## src/rtl/mem_port_arbiter.sv

```systemverilog
// mem_port_arbiter: shares one byte-wide DRAM port among NUM_REQ execution units
// (load, store, fetch) with round-robin grant and an optional per-requester lock.
//
// Optional feature: define ARB_HOLD_LIMIT_EN to bound a locked owner to MAX_HOLD
// consecutive completions while another requester is waiting.
//
// Ports
//   clk, rst              clock; asynchronous active-high reset
//   req_valid/lock/we     per-requester request, keep-grant, write-enable
//   req_addr/req_wdata    flattened per-requester address / write data
//   req_ready             completion strobe, only the owner's bit can be set
//   req_rdata             DRAM read data broadcast to all requesters
//   mem_req/we/addr/wdata DRAM request side, driven from the owner while granted
//   mem_ready/mem_rdata   DRAM completion and read data
//   grant_id, busy        current owner and grant-held flag
module mem_port_arbiter #(
   parameter int unsigned NUM_REQ    = 3,
   parameter int unsigned ADDR_WIDTH = 24,
   parameter int unsigned DATA_WIDTH = 8,
   parameter int unsigned MAX_HOLD   = 64,
   localparam int unsigned ID_W      = (NUM_REQ > 1) ? $clog2(NUM_REQ) : 1
) (
   input  logic                            clk,
   input  logic                            rst,
   input  logic [NUM_REQ-1:0]              req_valid,
   input  logic [NUM_REQ-1:0]              req_lock,
   input  logic [NUM_REQ-1:0]              req_we,
   input  logic [NUM_REQ*ADDR_WIDTH-1:0]   req_addr,
   input  logic [NUM_REQ*DATA_WIDTH-1:0]   req_wdata,
   output logic [NUM_REQ-1:0]              req_ready,
   output logic [DATA_WIDTH-1:0]           req_rdata,
   output logic                            mem_req,
   output logic                            mem_we,
   output logic [ADDR_WIDTH-1:0]           mem_addr,
   output logic [DATA_WIDTH-1:0]           mem_wdata,
   input  logic                            mem_ready,
   input  logic [DATA_WIDTH-1:0]           mem_rdata,
   output logic [ID_W-1:0]                 grant_id,
   output logic                            busy
);

   localparam logic [0:0] ST_IDLE    = 1'b0;
   localparam logic [0:0] ST_GRANTED = 1'b1;

   // Elaboration-time sanity check on the configuration.
   if (NUM_REQ < 1 || MAX_HOLD < 1) begin : g_bad_cfg
      $error("mem_port_arbiter: NUM_REQ and MAX_HOLD must be at least 1");
   end

   logic [0:0]            state_q, state_d;
   logic [ID_W-1:0]       grant_q, grant_d;
   logic [ID_W-1:0]       rr_ptr_q, rr_ptr_d;

   logic                  granted;
   logic                  own_valid, own_lock, own_we;
   logic [ADDR_WIDTH-1:0] own_addr;
   logic [DATA_WIDTH-1:0] own_wdata;
   logic [NUM_REQ-1:0]    owner_oh;
   logic                  xfer_done;
   logic                  hold_hit;
   logic                  drop_c;
   logic                  pick_found;
   logic [ID_W-1:0]       pick_id;
   logic [ID_W-1:0]       next_ptr;

   assign granted = (state_q == ST_GRANTED);

   // Select the current owner's request signals.
   always_comb begin
      own_valid = 1'b0;
      own_lock  = 1'b0;
      own_we    = 1'b0;
      own_addr  = '0;
      own_wdata = '0;
      owner_oh  = '0;
      for (int unsigned i = 0; i < NUM_REQ; i++) begin
         if (grant_q == ID_W'(i)) begin
            own_valid   = req_valid[i];
            own_lock    = req_lock[i];
            own_we      = req_we[i];
            own_addr    = req_addr[i*ADDR_WIDTH +: ADDR_WIDTH];
            own_wdata   = req_wdata[i*DATA_WIDTH +: DATA_WIDTH];
            owner_oh[i] = 1'b1;
         end
      end
   end

   // DRAM side follows the owner combinationally; everything is quiet outside GRANTED.
   assign mem_req   = granted & own_valid;
   assign mem_we    = granted & own_we;
   assign mem_addr  = granted ? own_addr  : '0;
   assign mem_wdata = granted ? own_wdata : '0;
   assign xfer_done = mem_req & mem_ready;
   assign req_ready = xfer_done ? owner_oh : '0;
   assign req_rdata = mem_rdata;
   assign grant_id  = grant_q;
   assign busy      = granted;

   // Round-robin pick: rotate requests so rr_ptr sits at bit 0, take the first set bit.
   always_comb begin
      logic [2*NUM_REQ-1:0] dbl;
      logic [2*NUM_REQ-1:0] rot;
      int unsigned          sum;
      dbl        = {req_valid, req_valid};
      rot        = dbl >> rr_ptr_q;
      pick_found = 1'b0;
      pick_id    = '0;
      sum        = 0;
      for (int unsigned i = 0; i < NUM_REQ; i++) begin
         if (!pick_found && rot[i]) begin
            pick_found = 1'b1;
            sum        = 32'(rr_ptr_q) + i;
            if (sum >= NUM_REQ) sum = sum - NUM_REQ;
            pick_id    = ID_W'(sum);
         end
      end
   end

   assign next_ptr = (grant_q == ID_W'(NUM_REQ-1)) ? '0 : grant_q + ID_W'(1);

   // Release on unlocked completion, unlocked withdrawal, or hold limit.
   assign drop_c = granted & ((xfer_done & ~own_lock) | (~own_valid & ~own_lock) | hold_hit);

`ifdef ARB_HOLD_LIMIT_EN
   localparam int unsigned HOLD_W = $clog2(MAX_HOLD + 1);

   logic [HOLD_W-1:0] hold_cnt_q, hold_cnt_d;
   logic              others_pending;

   assign others_pending = |(req_valid & ~owner_oh);

   // Count locked completions while someone else waits; the MAX_HOLD-th one forces release.
   always_comb begin
      hold_cnt_d = hold_cnt_q;
      hold_hit   = 1'b0;
      if (granted && others_pending && xfer_done && own_lock &&
          hold_cnt_q == HOLD_W'(MAX_HOLD - 1)) begin
         hold_hit = 1'b1;
      end
      if (!granted || !others_pending || drop_c || hold_hit) begin
         hold_cnt_d = '0;
      end else if (xfer_done && own_lock) begin
         hold_cnt_d = hold_cnt_q + HOLD_W'(1);
      end
   end

   always_ff @(posedge clk or posedge rst) begin
      if (rst) hold_cnt_q <= '0;
      else     hold_cnt_q <= hold_cnt_d;
   end
`else
   assign hold_hit = 1'b0;
`endif

   // Next-state logic.
   always_comb begin
      state_d  = state_q;
      grant_d  = grant_q;
      rr_ptr_d = rr_ptr_q;
      case (state_q)
         ST_IDLE: begin
            if (pick_found) begin
               state_d = ST_GRANTED;
               grant_d = pick_id;
            end
         end
         ST_GRANTED: begin
            if (drop_c) begin
               state_d  = ST_IDLE;
               rr_ptr_d = next_ptr;
            end
         end
         default: state_d = ST_IDLE;
      endcase
   end

   always_ff @(posedge clk or posedge rst) begin
      if (rst) begin
         state_q  <= ST_IDLE;
         grant_q  <= '0;
         rr_ptr_q <= '0;
      end else begin
         state_q  <= state_d;
         grant_q  <= grant_d;
         rr_ptr_q <= rr_ptr_d;
      end
   end

endmodule

```

## config.mk

```make
export PLATFORM = asap7
export DESIGN_NAME = mem_port_arbiter
export DESIGN_NICKNAME = d
export VERILOG_FILES = /design/src/rtl/mem_port_arbiter.sv
export SDC_FILE = /design/constraint.sdc
export NUM_CORES = 1
export LEC_CHECK = 0
export ABC_CLOCK_PERIOD_IN_PS = 201
export BUFFER_PORTS_ARGS = -buffer_cell BUFx3_ASAP7_75t_R
export CAP_MARGIN = 20
export CORE_MARGIN = 1
export CORE_UTILIZATION = 30
export CORNER = BC
export CTS_CLUSTER_SIZE = 8
export DETAILED_ROUTE_END_ITERATION = 10
export PLACE_DENSITY_LB_ADDON = 0.3
export SETUP_SLACK_MARGIN = 20.0
export SYNTH_ARGS = -nofsm -noshare
export SYNTH_HDL_FRONTEND = slang
export SYNTH_SLANG_ARGS = --single-unit
```

## constraint.sdc

```tcl
# times in ps, capacitances in fF
create_clock -name clk -period 201 [get_ports clk]
set_clock_uncertainty 20 [all_clocks]
set_input_delay 40.2 -clock clk [delete_from_list [all_inputs] [get_ports clk]]
set_output_delay 40.2 -clock clk [all_outputs]
set_load 10 [all_outputs]
```

* After elaboration in Yosys (flattened, before gate mapping) *
Cells that the tools add are included.

operators by class
  $lt $le $gt $ge = 3
  reductions and logical operators = 7
  equal/unequal tests = 2
  mux-type cells = 34
  $add $sub $neg = 6
  shifts and indexed selects = 1
  bitwise gates (word level) = 10

operators by type and width
  operator               number
  $mux W24               4
  $mux W8                4
  $mux W1                17
  $mux W2                7
  $and A1 B1 Y1          6
  $ge A3 B2 Y1 const B   2
  $shr A6 B2 Y3          1
  $sub A2 B2 Y2 const B  3
  $reduce_and A2 Y1      2
  $add A2 B1 Y3 const B  1
  $add A2 B2 Y3 const B  1
  $mux W3                1
  $not A1 Y1             3
  $add A2 B1 Y2 const B  1
  $eq A2 B1 Y1 const B   1
  $eq A2 B2 Y1 const B   1
  $ge A2 B2 Y1 const B   1
  $logic_and A1 B1 Y1    2
  $logic_not A1 Y1       2
  $logic_not A2 Y1       1
  $pmux W1 S2            1
  $or A1 B1 Y1           1

word-level totals
  register bits = 5
  bits of input ports = 116
  logic and storage cells = 66
  output and inout port bits = 48

* Logic depth before layout (Yosys ltp) *
Gate-level depths: netlist of the first run.

  word-level depth = 11
  depth in mapped cells = 6
  depth with buffers taken out = 5

* Least setup slack after synthesis of the first run *
OpenSTA, ideal clock, no wires.

  path type = reg2out
  from = reg grant_q[0], in the netlist grant_id[0]
  to = out mem_wdata[1]
  arrival time = 172.5 ps
  slack = -31.7 ps
  buffers on the path = 2
  stages on the path, launching flop included = 7
  cells stage by stage = DFFASRHQNx1 INVx2 BUFx6f BUFx3 AO21x1 AO22x1 AND2x2

on the way
  longest elaborated chain between the ends = 5

RTL lines
  item                      RTL line  source
  start: declaration        51        logic [ID_W-1:0] grant_q, grant_d;
  start signal: assignment  184       grant_q <= grant_d;
  $logic_not A2 Y1          77        if (grant_q == ID_W'(i)) begin
  $mux W8 (2 in a row)      77
  $mux W8 (*)               77
  $mux W8 (*)               92        assign mem_wdata = granted ? own_wdata : '0;
  end: declaration          35        output logic [DATA_WIDTH-1:0] mem_wdata,

Every way passes the cells marked *; elsewhere a longest branch is shown, timed or not.

* Worst setup path in the final report of the first run *
  from = reg grant_q[0], in the netlist grant_id[0]
  to = out req_ready[0]

on the way
  longest elaborated chain between the ends = 7

RTL lines
  item                  RTL line  source
  $logic_not A2 Y1      77
  $mux W1 (3 in a row)  77
  $and A1 B1 Y1         89        assign mem_req = granted & own_valid;
  $and A1 B1 Y1         93        assign xfer_done = mem_req & mem_ready;
  $mux W3 (*)           94        assign req_ready = xfer_done ? owner_oh : '0;
  end: declaration      30        output logic [NUM_REQ-1:0] req_ready,

Marks and branches as above.

==> flow_summary.yaml, run 1 <==
status:
  status: "finished, violations left"
  violations: "setup timing"
setup_path:
  path_max_fanout: 8
  worstPathRequired_ps: 141
  worstSetupStartpointType: "flip-flop"
  cp_cell_sequence: "BUFx6f > AND2x4 > AO21x1 > AO21x1 > AND3x4 > AND3x4 > BUFx6f"
  r2r_slack_ps: -21
  cp.arrival_ps: 189
  cp_slowest_cell: "DFFASRHQNx1"
  critPathKind: "flip-flop to primary output"
  crit_path_end_kind: "primary output"
  critPathMaxStageDelay_ps: 41
sta:
  min_period_ps: 250
  rsz0062_at_grt: "true"
  finalSetupViolations: 40
  fin_ws_ps: -48.5
  maxSlewHeadroom: 0.872
  hold_violations: 0
  fmax_mhz: 4010
  finalMaxSlewViolations: 0
  layout_worst_path_cycle_share: 1.24
  worst_pin_slew_ps: 40.8
route:
  drtPass1Iterations: 4
  dr_total_vias: 2612
  wl_m4_um: 87
  vias_per_cell: 6.10
  avgRoutedWirePerCell_um: 1.84
  wl_m2_um: 255
  ant_nets: 0
  wirelength_um: 788
  remaining_drc_errors: 0
  wl_m3_um: 352
  drt_iter0_markers: 50
synth:
  ys_ff_latch: 5
  synth.most_common_cell: "AND2x2"
  yosys_warnings: 1
  syn_area_um2: 21.2
  synth_common_cells: "72 x AND2x2, 42 x AO21x1, 33 x AO22x1"
  ys_async_sr_fraction: 1.00
  synthDominantCellAreaShare: 0.298
  ys_types: 22
  synthCells: 210
  synth_area_leader_cell: "AND2x2"
  synth_ff_type: "DFFASRHQNx1"
  ys_top_cells_by_area: "AND2x2 30%, AO22x1 20%, AO21x1 17%"
  ys_seq_area_frac: 0.0895
  syn_area_per_cell_um2: 0.101
placement:
  post-dp-hpwl_um: 648
  dpl_cell_area_um2: 38.2
  io_buffers: 147
  routabilityCongestion: 0.546
global_route:
  grt_pass1_wl_um: 1220
  grt_pass1_vias: 2560
  grt_max_degree: 26
  track_usage: 0.0853
  grt_overflow_total: 0
floorplanning:
  die-width_um: 10.4
  fp.coreArea_um2: 67.8
  start_util: 0.312
  pin_count: 164
  dieArea_um2: 108
  core.rowCount: 30
  die_y_um: 10.4
cells_and_area:
  area_growth_pct: 99.4
  fin_util: 0.623
  fin_area_um2: 42.2
  n_antenna_cell: 0
  layout.nets: 485
  drive_gt1_frac: 0.715
cts:
  numCtsBuffers: 3
  clk_pin_slew_worst_paths_ps: 9
  insertion_delay_ps: 26
  cts_tree: "done"
  cts_htree_levels: 1
  cts_buffer_depth: 2
  cts_root_buffer: "BUFx2"
  clock_sinks: 5
job:
  cap_violations: 0
pwr:
  irDropWorstVdd_v: 0.0115
  p_total_mw: 2.26
  power_density_nw_per_um2: 53500
  power_leakage_nw: 31.6
hold_path:
  hold_class: "primary input to asynchronous set/reset pin"
metrics by stage:
step	std cells	worst slack (ps)	setup TNS (ps)	hold slack [ps]
final	428	-48.5	-1689	8.91
after global routing	428	-53.3	-1894	9.92
after CTS	421	-49.9	-1706	8.57
after detailed placement	415	-28.2	-765	23.9
after global placement	415	-27.1	-744	23.9
after floorplan	214	-16.9	-537	18.0
routing by layer:
layer	vias to the layer above	track usage	part of all wire
M7	-	0	0
M1	1035	-	-
M3	218	0.166	0.45
M2	1255	0.173	0.32
M6	0	0.00118	0
M5	4	0.0538	0.12
M4	100	0.0255	0.11
cells by family (layout without fill, tap and decap cells):
family / after synthesis / count (layout) / share of synthesized area
DFF: 5 / 5 / 0.0895
and+or+nand+nor: 81 / 81 / 0.335
other: 1 / 5 / 0.00207
buffers and inverters: 37 / 191 / 0.127
AOI/OAI and AO/OA: 86 / 86 / 0.447
where the power goes:
part	internal (mW)	switching (mW)	total [mW]
clock network	0.0260	0.0148	0.0409
registers	0.0670	0.0192	0.0862
logic	1.04	1.09	2.13
total	1.14	1.12	2.26
placed cells by master, fill, tap and decap left out, types with 2 or more instances in the layout:
cell / netlist / final
AND3x4: 0 / 3
BUFx6f: 2 / 33
INVx1: 8 / 7
BUFx2: 20 / 5
TIEHIx1: 1 / 5
AO22x1: 33 / 32
AND2x4: 0 / 34
AOI21x1: 5 / 5
AND2x2: 72 / 38
OR3x1: 3 / 3
BUFx12f: 0 / 5
BUFx4f: 0 / 13
AO21x1: 42 / 42
BUFx3: 5 / 125
DFFASRHQNx1: 5 / 5
INVx2: 1 / 2
what timing repair did:
item | 4_1_cts | 5_1_grt
hold endpoints to repair | 5 | 0
pin swaps | 5 | 9
hold buffers | 1 | 0
gates resized for setup | 61 | 22
setup buffers | 1 | 7
setup endpoints to repair | 42 | 42
flip-flops by register name, summed over array words and instances, names as in the netlist:
register / cells
rr_ptr_q: 2
grant_id: 2
busy: 1
worst paths after layout:
kind | from | end | depth (start not counted)
hold reg to reg | rr_ptr_q[1] | rr_ptr_q[1] | 1
setup reg to reg | grant_id[0] | rr_ptr_q[1] | 9
hold / removal | rst | grant_id[1] | 3
setup / recovery | grant_id[0] | req_ready[0] | 7
min in group clk | mem_ready | busy | 3
max in group asynchronous | rst | grant_id[0] | 3
critical path, delay by kind of cell (launching register included):
kind                   cells  cell delay (ps)
buffers and inverters      2               34
AO/OA/AOI/OAI              2               32
AND/OR/NAND/NOR            3               53
flip-flops                 1               41
area by class of cell:
type	count	area, µm²
fill	389	25.6
inverter	10	0.510
tap	60	1.75
timing repair buffer	177	18.6
multi-input combinational	167	18.9
sequential	5	1.90
clock buffer	4	0.292
tie	5	0.219
Power figures use the tool's default switching activity.
==> run 2: changes to the inputs <==
Settings changed: CELL_PAD_IN_SITES_DETAIL_PLACEMENT set to 1, CELL_PAD_IN_SITES_GLOBAL_PLACEMENT set to 1, CORE_UTILIZATION 30 to 23.
==> flow_summary.yaml, run 2 (same netlist as run 1, synthesis figures left out) <==
global_route:
  grt_max_degree: 27
  track_usage: 0.0783
  grt_pass1_wl_um: 1360
  grt_overflow_total: 0
  grt_pass1_vias: 2689
floorplanning:
  die-width_um: 11.6
  die_y_um: 11.6
  fp.coreArea_um2: 90.3
  start_util: 0.234
  core.rowCount: 35
  pin_count: 164
  dieArea_um2: 134
pwr:
  power_leakage_nw: 36.3
  swShare: 0.464
  p_total_mw: 2.59
  internal-power_mw: 1.39
  seq_power_share: 0.034
  switchingPower_mw: 1.20
  irDropWorstVdd_v: 0.0126
  p_comb_frac: 0.950
  p_clk_frac: 0.016
  power_density_nw_per_um2: 56200
sta:
  finalMaxSlewViolations: 0
  hold_violations: 0
  maxSlewHeadroom: 0.867
  min_period_ps: 260
  layout_worst_path_cycle_share: 1.30
  hold_ws_ps: 9.23
  fmax_mhz: 3840
  worst_pin_slew_ps: 42.5
  rsz0062_at_grt: "true"
  setup_tns_ps: -2186
  finalSetupViolations: 41
  fin_ws_ps: -59.3
cells_and_area:
  fin_area_um2: 46.1
  fin_cells: 436
  fin_util: 0.510
  final_common_cell: "BUFx3"
  area_growth_pct: 118
  final_cell_mix: "122 x BUFx3, 42 x AO21x1, 41 x AND2x4, 31 x AND2x2, 29 x BUFx12f"
  layout.nets: 483
  drive_gt1_frac: 0.738
  n_antenna_cell: 0
hold_path:
  hold_class: "primary input to asynchronous set/reset pin"
status:
  violations: "setup timing"
  status: "finished, violations left"
cts:
  clk_pin_slew_worst_paths_ps: 9
  cts_root_buffer: "BUFx2"
  cts_tree: "done"
  cts_buffer_depth: 2
  insertion_delay_ps: 26
  numCtsBuffers: 3
  cts_htree_levels: 1
  clock_sinks: 5
route:
  wirelength_um: 942
  avgRoutedWirePerCell_um: 2.16
  vias_per_cell: 6.02
  drtPass1Iterations: 2
  drt_iter0_markers: 37
  dr_total_vias: 2626
  remaining_drc_errors: 0
  ant_nets: 0
setup_path:
  rr_startpoint: "grant_id[0]"
  rr_worst_depth: 8
  path_max_fanout: 7
  worstSetupStartpointType: "flip-flop"
  crit_path_end_kind: "primary output"
  worstReg2RegEnd: "rr_ptr_q[1]"
  worstPathRequired_ps: 141
  cp.arrival_ps: 200
  critPathKind: "flip-flop to primary output"
  r2r_slack_ps: -27
placement:
  routabilityCongestion: 0.551
  io_buffers: 147
  post-dp-hpwl_um: 715
  dpl_cell_area_um2: 38.6
  place_inst: 427
  post-place-ws_ps: -34.3
job:
  cap_violations: 0
-- run 2: worst max-delay path by stage --
stage / startpoint / slack, ps / endpoint / depth (start not counted)
global route: grant_id[0] / -65 / mem_addr[9] / 7
finish: grant_id[0] / -59 / mem_addr[0] / 7
global placement: grant_id[0] / -32 / mem_addr[8] / 7
detailed placement: grant_id[0] / -34 / mem_addr[1] / 7
floorplan: grant_id[0] / -17 / mem_addr[10] / 6
CTS: grant_id[0] / -59 / req_ready[0] / 7
-- run 2: area by class of cell --
class | count | area [µm²]
Multi-Input combinational cell | 167 | 19.4
Timing Repair Buffer | 175 | 21.7
Fill cell | 637 | 44.3
Sequential cell | 5 | 1.90
Tie cell | 5 | 0.219
Inverter | 10 | 0.539
Clock buffer | 4 | 0.292
Tap cell | 70 | 2.04
-- run 2: timing repair --
| item | in CTS | in global routing |
|---|---|---|
| cloned | 0 | 2 |
| pin swaps | 4 | 22 |
| gates resized for setup | 112 | 29 |
| endpoints found under the setup margin | 43 | 43 |
| endpoints found under the hold margin | 5 | 0 |
| hold buffers | 1 | 0 |
| setup buffers | 0 | 2 |
-- run 2: worst max-delay path, cell delays in order, from the launching register on --
cell and delay, ps:
DFFASRHQNx1 50, BUFx6f 22, BUFx4f 18, AND2x2 16, AO21x1 15, AO22x1 20
AND2x4 15, BUFx12f 14
-- run 2: layer usage --
metal  up-vias  routed length [µm]  track usage
M2        1305                 338        0.158
M5           0                 110       0.0551
M7           -                   0            0
M3         176                 415        0.152
M4         114                  77       0.0207
M6           0                   0            0
M1        1031                   -            -
-- run 2: power groups by stage --
| stage | clock network [mW] | registers (mW) | logic, mW |
|---|---|---|---|
| floorplan | 0 | 0.0889 | 1.48 |
| global placement | 0 | 0.0875 | 1.88 |
| detailed placement | 0 | 0.0878 | 1.89 |
| CTS | 0.0417 | 0.0880 | 2.32 |
| global route | 0.0434 | 0.0889 | 2.53 |
| finish | 0.0410 | 0.0878 | 2.46 |
==> run 3: changes to the inputs <==
Settings changed: CTS_BUF_LIST set to BUFx16f_ASAP7_75t_R, PLACE_DENSITY_LB_ADDON 0.3 to 0.1.
==> flow_summary.yaml, run 3 (same netlist as run 1, synthesis figures left out) <==
pwr:
  p_total_mw: 2.55
  internal-power_mw: 1.38
  p_clk_frac: 0.065
  seq_power_share: 0.034
  power_leakage_nw: 34.3
  p_comb_frac: 0.901
  swShare: 0.459
  switchingPower_mw: 1.17
  irDropWorstVdd_v: 0.0144
  power_density_nw_per_um2: 56900
cts:
  clock_sinks: 5
  cts_buffer_depth: 2
  cts_tree: "done"
  cts_root_buffer: "BUFx16f"
  clk_pin_slew_worst_paths_ps: 5
  insertion_delay_ps: 26
  numCtsBuffers: 3
  cts_htree_levels: 1
route:
  drt_iter0_markers: 39
  drtPass1Iterations: 2
  wirelength_um: 873
  remaining_drc_errors: 0
  vias_per_cell: 5.87
  ant_nets: 0
  avgRoutedWirePerCell_um: 1.99
  dr_total_vias: 2572
sta:
  setup_tns_ps: -1755
  hold_violations: 0
  fin_ws_ps: -49.1
  worst_pin_slew_ps: 33.5
  finalSetupViolations: 41
  finalMaxSlewViolations: 0
  min_period_ps: 250
  maxSlewHeadroom: 0.895
  layout_worst_path_cycle_share: 1.24
  rsz0062_at_grt: "true"
  fmax_mhz: 4000
setup_path:
  worstPathRequired_ps: 141
  crit_path_end_kind: "primary output"
  r2r_slack_ps: -12
  rr_startpoint: "grant_id[0]"
  cp.arrival_ps: 190
  critPathKind: "flip-flop to primary output"
  crit_path_start: "grant_id[0]"
  worstSetupStartpointType: "flip-flop"
  path_max_fanout: 7
placement:
  routabilityCongestion: 0.528
  io_buffers: 147
  place_inst: 428
  post-place-ws_ps: -37.9
  post-dp-hpwl_um: 719
cells_and_area:
  final_cell_mix: "123 x BUFx3, 42 x AO21x1, 41 x AND2x2, 36 x BUFx6f, 32 x AO22x1"
  fin_cells: 438
  fin_util: 0.496
  n_antenna_cell: 0
  layout.nets: 485
  fillerInstances: 636
  area_growth_pct: 112
  final_common_cell: "BUFx3"
  drive_gt1_frac: 0.712
floorplanning:
  dieArea_um2: 134
  die_y_um: 11.6
  die-width_um: 11.6
  fp.coreArea_um2: 90.3
  core.rowCount: 35
  pin_count: 164
  start_util: 0.234
status:
  status: "finished, violations left"
  violations: "setup timing"
global_route:
  grt_overflow_total: 0
  grt_pass1_vias: 2750
  grt_max_degree: 25
  grt_pass1_wl_um: 1330
  track_usage: 0.0758
hold_path:
  hold_class: "primary input to asynchronous set/reset pin"
job:
  cap_violations: 0
[run 3: changes by cell type in the layout (fill, tap and decap cells not counted), sizes merged]
| cell | delta |
|---|---|
| INV | +1 |
| BUF | +1 |
[run 3: power groups by stage]
stage                     logic [mW]  registers (mW)  clock network, mW
after global placement          1.90          0.0913                  0
after global routing            2.37          0.0893              0.167
after floorplan                 1.48          0.0889                  0
after CTS                       2.28          0.0878              0.165
final                           2.30          0.0875              0.164
after detailed placement        1.90          0.0920                  0
[run 3: layout make-up]
cell class	count	area, µm²	share of cell area
multi-input combinational	167	18.7	0.418
tie	5	0.219	0.00488
tap	70	2.04	0.0456
clock buffer	3	0.962	0.0215
inverter	10	0.525	0.0117
clock inverter	1	0.0437	0.000976
sequential	5	1.90	0.0423
timing repair buffer	177	20.4	0.455
[run 3: timing repair]
action	4_1_cts	5_1_grt
resized for setup	99	8
hold buffers	1	0
gates cloned	0	2
setup buffers	1	2
hold endpoints to repair	5	0
setup endpoints to repair	43	43
[run 3: layer usage]
metal  wire, µm  share of wire  GRT usage
M7            0              0          0
M6            0              0    0.00141
M5           82          0.094     0.0358
M4           86          0.099     0.0245
M3          387           0.44      0.154
M2          316           0.36      0.155
[run 3: through the flow]
stage / hold slack [ps] / area (µm²)
floorplan: 18.0 / 23.8
global placement: 24.1 / 38.8
detailed placement: 24.2 / 38.8
CTS: 11.1 / 44.3
global route: 11.1 / 44.8
finish: 11.0 / 44.8
[run 3: critical path: stages, from the launching register on]
cell	delay, ps
DFFASRHQNx1	43
BUFx6f	21
BUFx4f	17
AND2x2	16
AO21x1	15
AO22x1	20
AND2x4	14
BUFx6f	15
[run 3: worst paths after layout]
check,end,cells past startpoint
max in group asynchronous,busy,3
worst max register to register,rr_ptr_q[0],8
worst min register to register,rr_ptr_q[1],1
worst max-delay path,mem_wdata[5],7
worst min-delay path,rr_ptr_q[0],3
min in group clk,busy,3
